### src/rtl/seq_det_sched.sv
// Round-robin scheduler sharing one serial "01" detector among N_REQ requesters; done is raised FRAME_LEN+3 cycles after a grant request.
// Build macro SEQ_SCHED_FIXED_PRIO_EN switches arbitration to fixed priority (lowest set req index wins, no RR pointer).
module seq_det_sched #(
  parameter int N_REQ     = 4,
  parameter int FRAME_LEN = 16,
  parameter int CNT_W     = 10
) (
  input  logic             clk_i,
  input  logic             rst_i,
  input  logic [N_REQ-1:0] req_i,
  input  logic [N_REQ-1:0] din_i,
  input  logic             det_y_i,
  output logic [N_REQ-1:0] gnt_o,
  output logic             det_x_o,
  output logic             det_clr_o,
  output logic [N_REQ-1:0] done_o,
  output logic [CNT_W-1:0] match_cnt_o,
  output logic             busy_o
);
  localparam int IDX_W  = (N_REQ > 1) ? $clog2(N_REQ) : 1;
  localparam int BEAT_W = (FRAME_LEN > 1) ? $clog2(FRAME_LEN) : 1;
  localparam logic [BEAT_W-1:0] LAST_BEAT = BEAT_W'(FRAME_LEN - 1);

  typedef enum logic [2:0] {IDLE, CLEAR, RUN, DRAIN, REPORT} state_t;

  state_t            state_q;
  logic [IDX_W-1:0]  win_q;
  logic [BEAT_W-1:0] beat_q;
  logic [N_REQ-1:0]  gnt_q;
  logic [N_REQ-1:0]  done_q;
  logic [CNT_W-1:0]  cnt_q;
  logic              clr_q;
  logic              busy_q;

  logic [IDX_W-1:0]  win_d;
  logic [IDX_W-1:0]  idx;
  logic [CNT_W-1:0]  cnt_d;
  logic              abort;

`ifndef SEQ_SCHED_FIXED_PRIO_EN
  logic [IDX_W-1:0]  ptr_q;
`endif

  // Scan from the far end so the highest-priority candidate is written last.
  always_comb begin
    win_d = '0;
    idx   = '0;
    for (int k = N_REQ - 1; k >= 0; k--) begin
`ifdef SEQ_SCHED_FIXED_PRIO_EN
      idx = IDX_W'(k);
`else
      idx = IDX_W'((int'(ptr_q) + 1 + k) % N_REQ);
`endif
      if (req_i[idx]) win_d = idx;
    end
  end

  assign cnt_d = (det_y_i && (cnt_q != '1)) ? cnt_q + CNT_W'(1) : cnt_q;
  assign abort = ~req_i[win_q];

  always_ff @(posedge clk_i) begin
    if (!rst_i) begin
      state_q <= IDLE;
      win_q   <= '0;
      beat_q  <= '0;
      gnt_q   <= '0;
      done_q  <= '0;
      cnt_q   <= '0;
      clr_q   <= 1'b0;
      busy_q  <= 1'b0;
`ifndef SEQ_SCHED_FIXED_PRIO_EN
      ptr_q   <= IDX_W'(N_REQ - 1);
`endif
    end else begin
      done_q <= '0;
      clr_q  <= 1'b0;
      case (state_q)
        IDLE: begin
          if (|req_i) begin
            state_q <= CLEAR;
            win_q   <= win_d;
            gnt_q   <= N_REQ'(1) << win_d;
            clr_q   <= 1'b1;
            cnt_q   <= '0;
            busy_q  <= 1'b1;
`ifndef SEQ_SCHED_FIXED_PRIO_EN
            ptr_q   <= win_d;
`endif
          end
        end
        CLEAR: begin
          beat_q  <= '0;
          state_q <= RUN;
        end
        RUN: begin
          cnt_q  <= cnt_d;
          beat_q <= beat_q + BEAT_W'(1);
          if (beat_q == LAST_BEAT) state_q <= DRAIN;
        end
        DRAIN: begin
          cnt_q   <= cnt_d;
          done_q  <= gnt_q;
          state_q <= REPORT;
        end
        REPORT: begin
          gnt_q   <= '0;
          busy_q  <= 1'b0;
          state_q <= IDLE;
        end
        default: state_q <= IDLE;
      endcase
      // A dropped request abandons the frame; the trailing clear resets the detector for the next owner.
      if ((state_q inside {CLEAR, RUN, DRAIN}) && abort) begin
        state_q <= IDLE;
        gnt_q   <= '0;
        done_q  <= '0;
        cnt_q   <= '0;
        clr_q   <= 1'b1;
        busy_q  <= 1'b0;
      end
    end
  end

  assign det_x_o     = (state_q == RUN) ? din_i[win_q] : 1'b1;
  assign gnt_o       = gnt_q;
  assign det_clr_o   = clr_q;
  assign done_o      = done_q;
  assign match_cnt_o = cnt_q;
  assign busy_o      = busy_q;

endmodule

### config.mk
export PLATFORM = ihp-sg13g2
export DESIGN_NAME = seq_det_sched
export DESIGN_NICKNAME = d
export VERILOG_FILES = /design/src/rtl/seq_det_sched.sv
export SDC_FILE = /design/constraint.sdc
export NUM_CORES = 1
export LEC_CHECK = 0
export BUFFER_PORTS_ARGS = -buffer_cell sg13g2_buf_2
export CAP_MARGIN = 20
export CORE_UTILIZATION = 50
export CTS_CLUSTER_SIZE = 4
export DETAILED_ROUTE_END_ITERATION = 8
export GPL_TIMING_DRIVEN = 0
export PLACE_DENSITY = 0.82
export REMOVE_ABC_BUFFERS = 1
export SYNTH_ARGS = -nofsm -noshare
export SYNTH_HDL_FRONTEND = slang
export SYNTH_SLANG_ARGS = --single-unit
### constraint.sdc
create_clock -name clk_i -period 1.05 [get_ports clk_i]
set_input_delay 0.315 -clock clk_i [delete_from_list [all_inputs] [get_ports clk_i]]
set_output_delay 0.315 -clock clk_i [all_outputs]
set_load 0.05 [all_outputs]
==> results of run 1 <==
==> placed cells by master, fill, tap and decap left out, types with 2 or more instances in the layout <==
| master | count |
|---|---|
| or4_1 | 3 |
| buf_1 | 31 |
| nand2_1 | 6 |
| nand3b_1 | 4 |
| nand2_2 | 3 |
| a22oi_1 | 7 |
| buf_4 | 14 |
| and4_1 | 2 |
| nand2b_1 | 6 |
| nor2_2 | 4 |
| o21ai_1 | 17 |
| a21oi_1 | 13 |
| a21o_1 | 2 |
| inv_1 | 8 |
| buf_8 | 4 |
| nand4_1 | 2 |
| nor4_1 | 2 |
| mux4_1 | 2 |
| tiehi | 31 |
| nor3_1 | 5 |
| nor2b_1 | 11 |
| dfrbpq_1 | 21 |
| or3_1 | 2 |
| buf_2 | 33 |
| dfrbpq_2 | 10 |
| mux2_1 | 2 |
| nor2_1 | 13 |
| a21oi_2 | 4 |
| and2_2 | 2 |
| nand3_1 | 5 |
| or2_1 | 2 |
| nor3_2 | 3 |
| xnor2_1 | 2 |
| and2_1 | 6 |
==> final timing paths <==
kind / end / slack, ps
worst max-delay path: det_x_o / -180
worst min-delay path: done_o[3] / 280
worst max register to register: match_cnt_o[6] / -100
worst min register to register: done_o[3] / 280
==> cell type report <==
cell class | instances | area (um2) | share of cell area [%]
multi-input combinational | 134 | 1421 | 35.10
clock inverter | 1 | 5.443 | 0.1345
timing repair buffer | 73 | 691.3 | 17.08
sequential | 31 | 1537 | 37.97
tie | 31 | 225.0 | 5.558
clock buffer | 9 | 130.6 | 3.227
inverter | 7 | 38.10 | 0.9413
==> state kept, by name (all words and copies together), names as in the netlist <==
| name | flops |
|---|---|
| state_q | 3 |
| ptr_q | 2 |
| match_cnt_o | 10 |
| done_o | 4 |
| beat_q | 4 |
| win_q | 2 |
| gnt_o | 4 |
| det_clr_o | 1 |
| busy_o | 1 |
==> per-layer routing <==
metal	GRT usage (%)	up-vias	part of all wire [%]
Metal5	0	-	0
Metal4	0.3067	0	8.3
Metal3	9.448	111	36
Metal2	19.56	752	56
Metal1	-	847	-
==> report_power, final <==
group          internal, uW  total (uW)  switching (uW)
Sequential             1840        1930            92.9
Combinational           584        1360             771
Clock                   315         586             270
==> stage by stage <==
step | total power, uW | worst slack [ps] | hold WS [ps]
after floorplan | 2639 | -165.2 | 296.9
after global placement | 2869 | -479.1 | 277.3
final | 3872 | -177.5 | 284.8
after global routing | 4065 | -226.4 | 300.3
after detailed placement | 2936 | -381.3 | 278.0
after CTS | 3701 | -187.8 | 288.7
==> cell families (layout without fill, tap and decap cells) <==
kind of cell    count (synthesis)  count (layout)  share of synthesized area (%)
xor+xnor                        2               2                         0.9663
other cells                     1              31                         0.2416
flops                          31              31                          50.55
simple gates                   84              84                          26.27
compound gates                 44              44                          14.30
buf+inv                        14              90                          3.925
mux                             4               4                          3.744
==> worst max-delay path: stages, from the launching register on <==
cell and delay, ps:
dfrbpq_2 200, mux4_1 240, or3_1 160, buf_8 100
==> what timing repair did <==
item | CTS | global route
hold buffers | 0 | 0
setup endpoints to repair | 22 | 23
pin swaps | 8 | 9
setup buffers | 17 | 17
resized for setup | 26 | 19
==> impl_metrics.csv, run 1 <==
group,metric,value,unit
outcome,status,"finished, violations left",
outcome,failed_checks,"setup timing",
clocking,clock_sinks,31,
worst_setup_path,cp-end-kind,"output pin",
sta,rsz0062_at_grt,"yes",
floorplanning,taps,0,
floorplanning,dieArea,12660,um2
route,wirelength,6410,um
sta,tns,-1067,ps
yosys,netlist_area,3005,um2
sta,final_max_slew_viol_count,0,
pwr,leakagePower,0.1376,uW
yosys,yosys_warnings,1,
cells_and_area,finish.utilization,69.72,%
route,route.metal4.wl,534,um
yosys,synth_area_per_cell,16.69,um2
cells_and_area,fin_area,4048,um2
clocking,cts_max_level,3,
sta,hold_viol,0,
floorplanning,pin_count,32,
floorplanning,core,5806,um2
worst_hold_path,min_path_cells,1,
sta,layout_min_cycle_time,1228,ps
sta,drv_fanout,0,
route,wire_per_inst,22.41,um
floorplanning,rows,20,
clocking,clkSlewWorstSetupHoldPaths,40,ps
global_route,grt_max_degree,9,
sta,slew_headroom,89.57,%
cells_and_area,layoutNonFillerInstCount,286,
yosys,yosysTopAreaCellShare,50.55,%
sta,fin_crit_sh,116.9,%
worst_setup_path,criticalPathCategory,"register to output pin",
worst_setup_path,r2r-start,"match_cnt_o[3]",
sta,setup_slack,-177.5,ps
global_route,grt_pass1_wl,9561,um
worst_setup_path,critPathRequiredTime,730,ps
sta,setup-violations-final,18,
sta,fmax,814.7,MHz
place,port_buffers,31,
worst_setup_path,crit_fanout,2,
job,max_cap_viol_count,0,
global_route,grt_pass1_vias,1549,
clocking,cts_tree,"done",
worst_hold_path,hold_class,"register to register",
route,via_per_inst,5.979,
place,post_dp_cell_area,3496,um2
yosys,synth_flop_cell,"dfrbpq_1",
worst_setup_path,critPathLaunch,"win_q[1]",
yosys,syn_inst,180,
worst_setup_path,crit_arrival,910,ps
worst_setup_path,worstSetupStartpointType,"register",
place,dp_cells,244,
pwr,power_density,956.4,nW/um2
cells_and_area,syn2layout_area_growth,34.72,%
clocking,root_buffer,"buf_4",
sta,worst_pin_slew,261.5,ps
place,dp_hpwl,4272,um
yosys,synth_area_leader_cell,"dfrbpq_1",
yosys,synth-seq-cells,31,
cells_and_area,antenna_cells,0,
worst_hold_path,min-delay-start,"gnt_o[3]",
yosys,yosysSeqAreaShare,50.55,%
cells_and_area,drive_gt1_share,27.62,%
floorplanning,initial_core_util,51.75,%
cells_and_area,finish.net_count,298,
clocking,numCtsBuffers,9,
route,first_pass_iters,5,
yosys,synth.most_common_cell,"dfrbpq_1",
yosys,synth.top_cells.by_count,"dfrbpq_1, nor2_1, o21ai_1, a21oi_1, nor2b_1",
global_route,grt_util_all_layers,6.994,%
floorplanning,die_y,112.5,um
worst_setup_path,worstRegToRegCells,6,
yosys,synthTopCellsByArea,"dfrbpq_1, o21ai_1, a21oi_1",
route,vias,1710,
yosys,ys_types,33,
route,ant_nets,0,
global_route,overflow,0,
global_route,antenna_found_initial,0,
route,wl_metal2,3560,um
route,dr.first_iter.drc_count,138,
sta,fin_worst_skew,6.108,ps
route,dr_wl_metal3,2315,um
clocking,ctsLongestPathBuffers,2,
clocking,clk_latency,220,ps
pwr,max-vdd-ir-drop,0.007647,V
cells_and_area,n_fill_cell,260,
route,drc,0,
floorplanning,dieWidth,112.5,um
place,gp_congestion,0.5034,
Power figures use the tool's default switching activity.
==> inputs of run 2 (changes only) <==
- CELL_PAD_IN_SITES_DETAIL_PLACEMENT: not set -> 1
- CELL_PAD_IN_SITES_GLOBAL_PLACEMENT: not set -> 2
- CORE_ASPECT_RATIO: not set -> 0.6
- CORE_UTILIZATION: 50 -> 33
- PLACE_DENSITY: 0.82 -> 0.81
==> impl_metrics.csv, run 2 (synthesis gave the netlist of run 1 again) <==
group,metric,value,unit
worst_setup_path,r2r-start,"match_cnt_o[5]",
cells_and_area,final_cell_mix,"buf_2, tiehi, buf_1",
cells_and_area,antenna_cells,0,
route,vias,1596,
place,dp_cells,244,
job,max_cap_viol_count,0,
sta,fin_crit_sh,114.1,%
global_route,grt_pass1_wl,11000,um
cells_and_area,seq_area,1537,um2
sta,setup_slack,-147.5,ps
floorplanning,rows,19,
worst_setup_path,cp_num_buf_inv,1,
sta,setup-violations-final,18,
place,post_dp_cell_area,3496,um2
cells_and_area,finish.net_count,304,
worst_hold_path,min-delay-start,"gnt_o[2]",
cells_and_area,layoutNonFillerInstCount,292,
worst_setup_path,critPathRequiredTime,730,ps
worst_hold_path,min_path_cells,1,
worst_setup_path,crit_fanout,2,
global_route,grt_util_all_layers,5.712,%
worst_setup_path,worstRegToRegCells,6,
clocking,clk_latency,230,ps
floorplanning,pin_count,32,
worst_setup_path,crit_arrival,880,ps
global_route,grt_pass1_vias,1731,
floorplanning,die_y,108.9,um
floorplanning,core,8825,um2
worst_setup_path,cp-end-kind,"output pin",
clocking,root_buffer,"buf_4",
clocking,clkSlewWorstSetupHoldPaths,40,ps
route,via_per_inst,5.466,
sta,final_max_slew_viol_count,0,
cells_and_area,fin_area,4173,um2
worst_setup_path,reg2reg_slack,-130,ps
worst_hold_path,hold_end,"done_o[2]",
cells_and_area,n_fill_cell,646,
worst_setup_path,slowest_delay,220,ps
sta,holdWs,285.2,ps
sta,drv_fanout,0,
pwr,leakagePower,0.2808,uW
clocking,numCtsBuffers,9,
clocking,cts_max_level,3,
route,drc,0,
sta,rsz0062_at_grt,"yes",
floorplanning,initial_core_util,34.05,%
pwr,power_density,961.2,nW/um2
clocking,ctsHoldBuffers,0,
route,first_pass_iters,4,
floorplanning,dieArea,17230,um2
cells_and_area,syn2layout_area_growth,38.89,%
floorplanning,taps,0,
outcome,failed_checks,"setup timing",
cells_and_area,drive_gt1_share,30.14,%
clocking,ctsLongestPathBuffers,2,
route,ant_nets,0,
route,wirelength,7065,um
sta,slew_headroom,91.69,%
sta,tns,-1145,ps
sta,layout_min_cycle_time,1198,ps
clocking,cts_tree,"done",
place,gp_congestion,0.4850,
floorplanning,dieWidth,158.2,um
place,port_buffers,31,
worst_setup_path,crit_family,"multiplexers",
cells_and_area,largest_reg_flops,10,
cells_and_area,layout_commonest_cell,"buf_2",
global_route,overflow,0,
global_route,antenna_found_initial,0,
sta,hold_viol,0,
sta,fmax,835.0,MHz
worst_setup_path,criticalPathCategory,"register to output pin",
sta,worst_pin_slew,208.4,ps
route,wire_per_inst,24.20,um
worst_setup_path,worstSetupStartpointType,"register",
clocking,clock_sinks,31,
worst_hold_path,hold_class,"register to register",
outcome,status,"finished, violations left",
worst_setup_path,path_cells,"mux4_1 > or3_1 > buf_8",
route,dr.first_iter.drc_count,88,
worst_setup_path,r2r_end,"match_cnt_o[2]",
global_route,grt_max_degree,9,
sta,fin_worst_skew,7.345,ps
place,dp_hpwl,4842,um
cells_and_area,multi_input_area,1419,um2
pwr,max-vdd-ir-drop,0.01175,V
worst_setup_path,slowest_stage,"mux4_1",
-- run 2: cell types whose count changed in the layout (fill, tap and decap cells not counted), moves of 2 or more --
cell	delta
buf_2	+7
buf_1	-4
a21oi_1	+2
a21oi_2	-2
buf_8	+2
-- run 2: where the power goes --
part | internal [uW] | switching [uW] | total (uW)
registers | 1840 | 80.5 | 1920
logic | 688 | 806 | 1490
clock network | 315 | 284 | 600
total | 2840 | 1170 | 4010
-- run 2: per-layer routing --
metal	part of all wire (%)	global-route usage, %	wire, um	vias to the layer above
Metal1	-	-	-	858
Metal2	53	12.83	3732	722
Metal3	46	10.23	3273	16
Metal4	0.84	0	59	0
Metal5	0	0	0	-
-- run 2: worst max-delay path by stage --
stage | slack, ps | from | cells past startpoint | end
5_1_grt | -210 | match_cnt_o[5] | 6 | match_cnt_o[2]
3_5_place_dp | -390 | state_q[2] | 7 | match_cnt_o[7]
4_1_cts | -160 | win_q[1] | 3 | det_x_o
3_3_place_gp | -600 | req_i[3] | 4 | match_cnt_o[4]
2_1_floorplan | -170 | match_cnt_o[4] | 5 | match_cnt_o[7]
6_report | -150 | win_q[1] | 3 | det_x_o
-- run 2: cell type report --
cell class              instances  area share, %
clock buffers                   9          3.130
flip-flops and latches         31          36.83
inverters                       7         0.9130
repair buffers                 79          19.61
clock inverters                 1         0.1304
tie cells                      31          5.391
multi-input cells             134          34.00
-- run 2: through the flow --
stage | util (%) | setup WS (ps) | total power, uW
after global routing | 47.29 | -211.7 | 4266
after global placement | 38.80 | -604.7 | 2924
after floorplan | - | -165.2 | 2639
final | 47.29 | -147.5 | 4011
after CTS | 44.45 | -163.9 | 3776
after detailed placement | 39.62 | -390.4 | 2964
-- run 2: what timing repair did --
| action | in CTS | in global routing |
|---|---|---|
| pin swaps | 8 | 12 |
| gates resized for setup | 28 | 28 |
| setup buffers | 25 | 20 |
| setup endpoints to repair | 26 | 29 |
==> inputs of run 3 (changes only) <==
- ABC_AREA: not set -> 1
- ABC_CLOCK_PERIOD_IN_PS: not set -> 1050
- CORE_UTILIZATION: 33 -> 31
==> impl_metrics.csv, run 3 <==
group,metric,value,unit
yosys,yosysTopAreaCellShare,48.66,%
clocking,numCtsBuffers,9,
pwr,seqPwrFrac,41.3,%
worst_setup_path,path_cells,"nand2_2 > nor3_2 > nand3_1 > nor3_2 > nand3_1 > nand2_2 > buf_8 > nand2_2 > buf_8 > nand2_2 > nand2_2 > nor2_2",
clocking,cts_tree,"done",
sta,fin_worst_skew,4.606,ps
yosys,synth_comb_area_leader,"simple AND/OR/NAND/NOR gates",
worst_setup_path,r2r-start,"match_cnt_o[1]",
cells_and_area,n_fill_cell,735,
outcome,status,"finished, violations left",
route,vias,1738,
outcome,failed_checks,"setup timing",
floorplanning,taps,0,
pwr,p_int,3181,uW
route,dr.first_iter.drc_count,58,
yosys,netlist_area,3121,um2
worst_setup_path,crit_arrival,1470,ps
worst_setup_path,worstSetupStartpointType,"register",
cells_and_area,antenna_cells,0,
yosys,synth_area_leader_cell,"dfrbpq_1",
cells_and_area,final_cell_mix,"buf_2, nand2_1, tiehi",
place,gp_congestion,0.5079,
worst_hold_path,min-delay-start,"rst_i",
yosys,synth_area_per_cell,13.69,um2
cells_and_area,largest_reg_flops,10,
worst_setup_path,crit_fanout,8,
route,wire_per_inst,21.65,um
worst_setup_path,cp-end-kind,"register",
global_route,overflow,0,
floorplanning,core,9761,um2
floorplanning,dieWidth,164.5,um
pwr,power.total,4953,uW
pwr,switching_share,35.77,%
route,via_per_inst,5.082,
yosys,syn_inst,228,
worst_setup_path,critPathRequiredTime,1150,ps
worst_hold_path,hold_class,"input pin to register",
pwr,max-vdd-ir-drop,0.01145,V
worst_setup_path,criticalPathCategory,"register to register",
sta,fin_crit_sh,130.5,%
worst_setup_path,slowest_delay,190,ps
worst_setup_path,slowest_stage,"dfrbpq_2",
clocking,clk_latency,220,ps
route,ant_nets,0,
sta,rsz0062_at_grt,"yes",
route,drc,0,
floorplanning,initial_core_util,31.97,%
global_route,grt_max_degree,9,
yosys,synth.most_common_cell,"nand2_1",
pwr,leakagePower,0.3189,uW
worst_hold_path,min_path_cells,3,
route,first_pass_iters,4,
cells_and_area,finish.utilization,45.24,%
sta,hold_viol,0,
place,dp_hpwl,5172,um
route,wirelength,7404,um
yosys,synth.top_cells.by_count,"nand2_1, inv_1, dfrbpq_1, a21oi_1, nor2_1",
yosys,ys_types,22,
global_route,grt_pass1_vias,1902,
floorplanning,rows,20,
yosys,synth_compound_area_share,13.31,%
place,port_buffers,31,
worst_setup_path,r2r_end,"match_cnt_o[1]",
cells_and_area,syn2layout_area_growth,41.51,%
job,max_cap_viol_count,0,
sta,setup-violations-final,20,
cells_and_area,drive_gt1_share,32.75,%
cells_and_area,finish.net_count,354,
global_route,antenna_found_initial,0,
worst_hold_path,hold_end,"beat_q[0]",
sta,layout_min_cycle_time,1370,ps
worst_setup_path,worstRegToRegCells,12,
yosys,yosysSeqAreaShare,48.66,%
pwr,clkPwrFrac,12.0,%
yosys,synthXorXnorAreaFrac,0.9303,%
global_route,grt_pass1_wl,11620,um
pwr,p_sw,1772,uW
cells_and_area,layout_commonest_cell,"buf_2",
clocking,ctsLongestPathBuffers,2,
sta,setup_slack,-320.4,ps
floorplanning,dieArea,18550,um2
sta,slew_headroom,93.60,%
cells_and_area,multi_input_area,1540,um2
floorplanning,pin_count,32,
yosys,yosys_warnings,1,
clocking,root_buffer,"buf_4",
worst_setup_path,reg2reg_slack,-320,ps
sta,final_max_slew_viol_count,0,
yosys,synth_flop_cell,"dfrbpq_1",
yosys,synthSimpleGateAreaFrac,30.58,%
yosys,synthMuxAreaShare,0,%
pwr,comb_power_share,46.7,%
global_route,grt_util_all_layers,5.619,%
yosys,synth-seq-cells,31,
sta,drv_fanout,0,
yosys,synthTopCellsByArea,"dfrbpq_1, nand2_1, a21oi_1",
sta,fmax,729.7,MHz
clocking,clock_sinks,31,
sta,worst_pin_slew,160.6,ps
pwr,power_density,1122,nW/um2
clocking,cts_max_level,3,
clocking,clkSlewWorstSetupHoldPaths,40,ps
worst_setup_path,crit_path_frequent_cell,"nand2_2",
cells_and_area,seq_area,1539,um2
floorplanning,die_y,112.7,um
## run 3: cell count changes in the layout (fill, tap and decap cells not counted), moves of 5 or more
| cell | previous run | this run |
|---|---|---|
| nand3_1 | 5 | 16 |
| a22oi_1 | 7 | 2 |
| nand2_2 | 3 | 22 |
| nand2_1 | 6 | 33 |
| and2_1 | 6 | 1 |
| a21oi_1 | 15 | 23 |
| buf_2 | 40 | 35 |
| inv_1 | 8 | 28 |
## run 3: area by class of cell
class	instances	share of cell area [%]
clock buffers	9	2.958
clock inverters	1	0.1233
inverters	32	4.232
multi-input cells	161	34.88
flip-flops and latches	31	34.84
tie cells	31	5.094
repair buffers	77	17.87
## run 3: per-layer routing
metal   global-route usage, %  wire [um]  up-vias
Metal2                  13.09       3880      766
Metal4                      0         27        0
Metal1                      -          -      966
Metal3                  9.734       3495        6
Metal5                      0          0        -
## run 3: repair_timing
item                                    CTS  global route
endpoints found under the setup margin   28            30
gates resized for setup                  56            22
setup buffers                            33             8
pin swaps                                27            13
cloned                                    0             0
hold buffers                              0             0
## run 3: cell families (layout without fill, tap and decap cells)
family / after synthesis / count (layout)
other: 1 / 31
flip-flops: 31 / 31
AO/OA/AOI/OAI: 45 / 45
buffers and inverters: 35 / 119
XOR/XNOR: 2 / 2
AND/OR/NAND/NOR: 114 / 114
## run 3: per-stage QoR
step | setup WS, ps | setup TNS, ps | hold WS (ps) | area [um2] | instances
after global routing | -416.0 | -5675 | 288.2 | 4416 | 342
after CTS | -324.5 | -3446 | 274.4 | 4271 | 335
final | -320.4 | -3348 | 281.6 | 4416 | 342
after global placement | -638.3 | -12750 | 277.5 | 3598 | 286
after floorplan | -414.7 | -5007 | 264.6 | 3317 | 255
after detailed placement | -750.9 | -13930 | 284.2 | 3649 | 293
## run 3: worst max path at each step
| stage | slack [ps] | end | from |
|---|---|---|---|
| 2_1_floorplan | -410 | match_cnt_o[1] | match_cnt_o[1] |
| 3_3_place_gp | -640 | done_o[0] | req_i[0] |
| 3_5_place_dp | -750 | match_cnt_o[1] | match_cnt_o[1] |
| 4_1_cts | -320 | match_cnt_o[1] | match_cnt_o[0] |
| 5_1_grt | -420 | match_cnt_o[1] | match_cnt_o[1] |
| 6_report | -320 | match_cnt_o[1] | match_cnt_o[1] |
## run 3: power by group through the flow
| stage | Sequential, uW | Clock, uW | Combinational [uW] |
|---|---|---|---|
| 6_report | 2040 | 595 | 2310 |
| 5_1_grt | 2070 | 664 | 2570 |
| 4_1_cts | 2040 | 617 | 2120 |
| 3_5_place_dp | 2030 | 0 | 1600 |
| 3_3_place_gp | 2040 | 0 | 1510 |
| 2_1_floorplan | 2190 | 0 | 941 |
## run 3: worst max-delay path: cells and delay by family (launching register included)
kind	cells	cell delay, ps
and+or+nand+nor	10	880
DFF	1	190
buffers and inverters	2	180
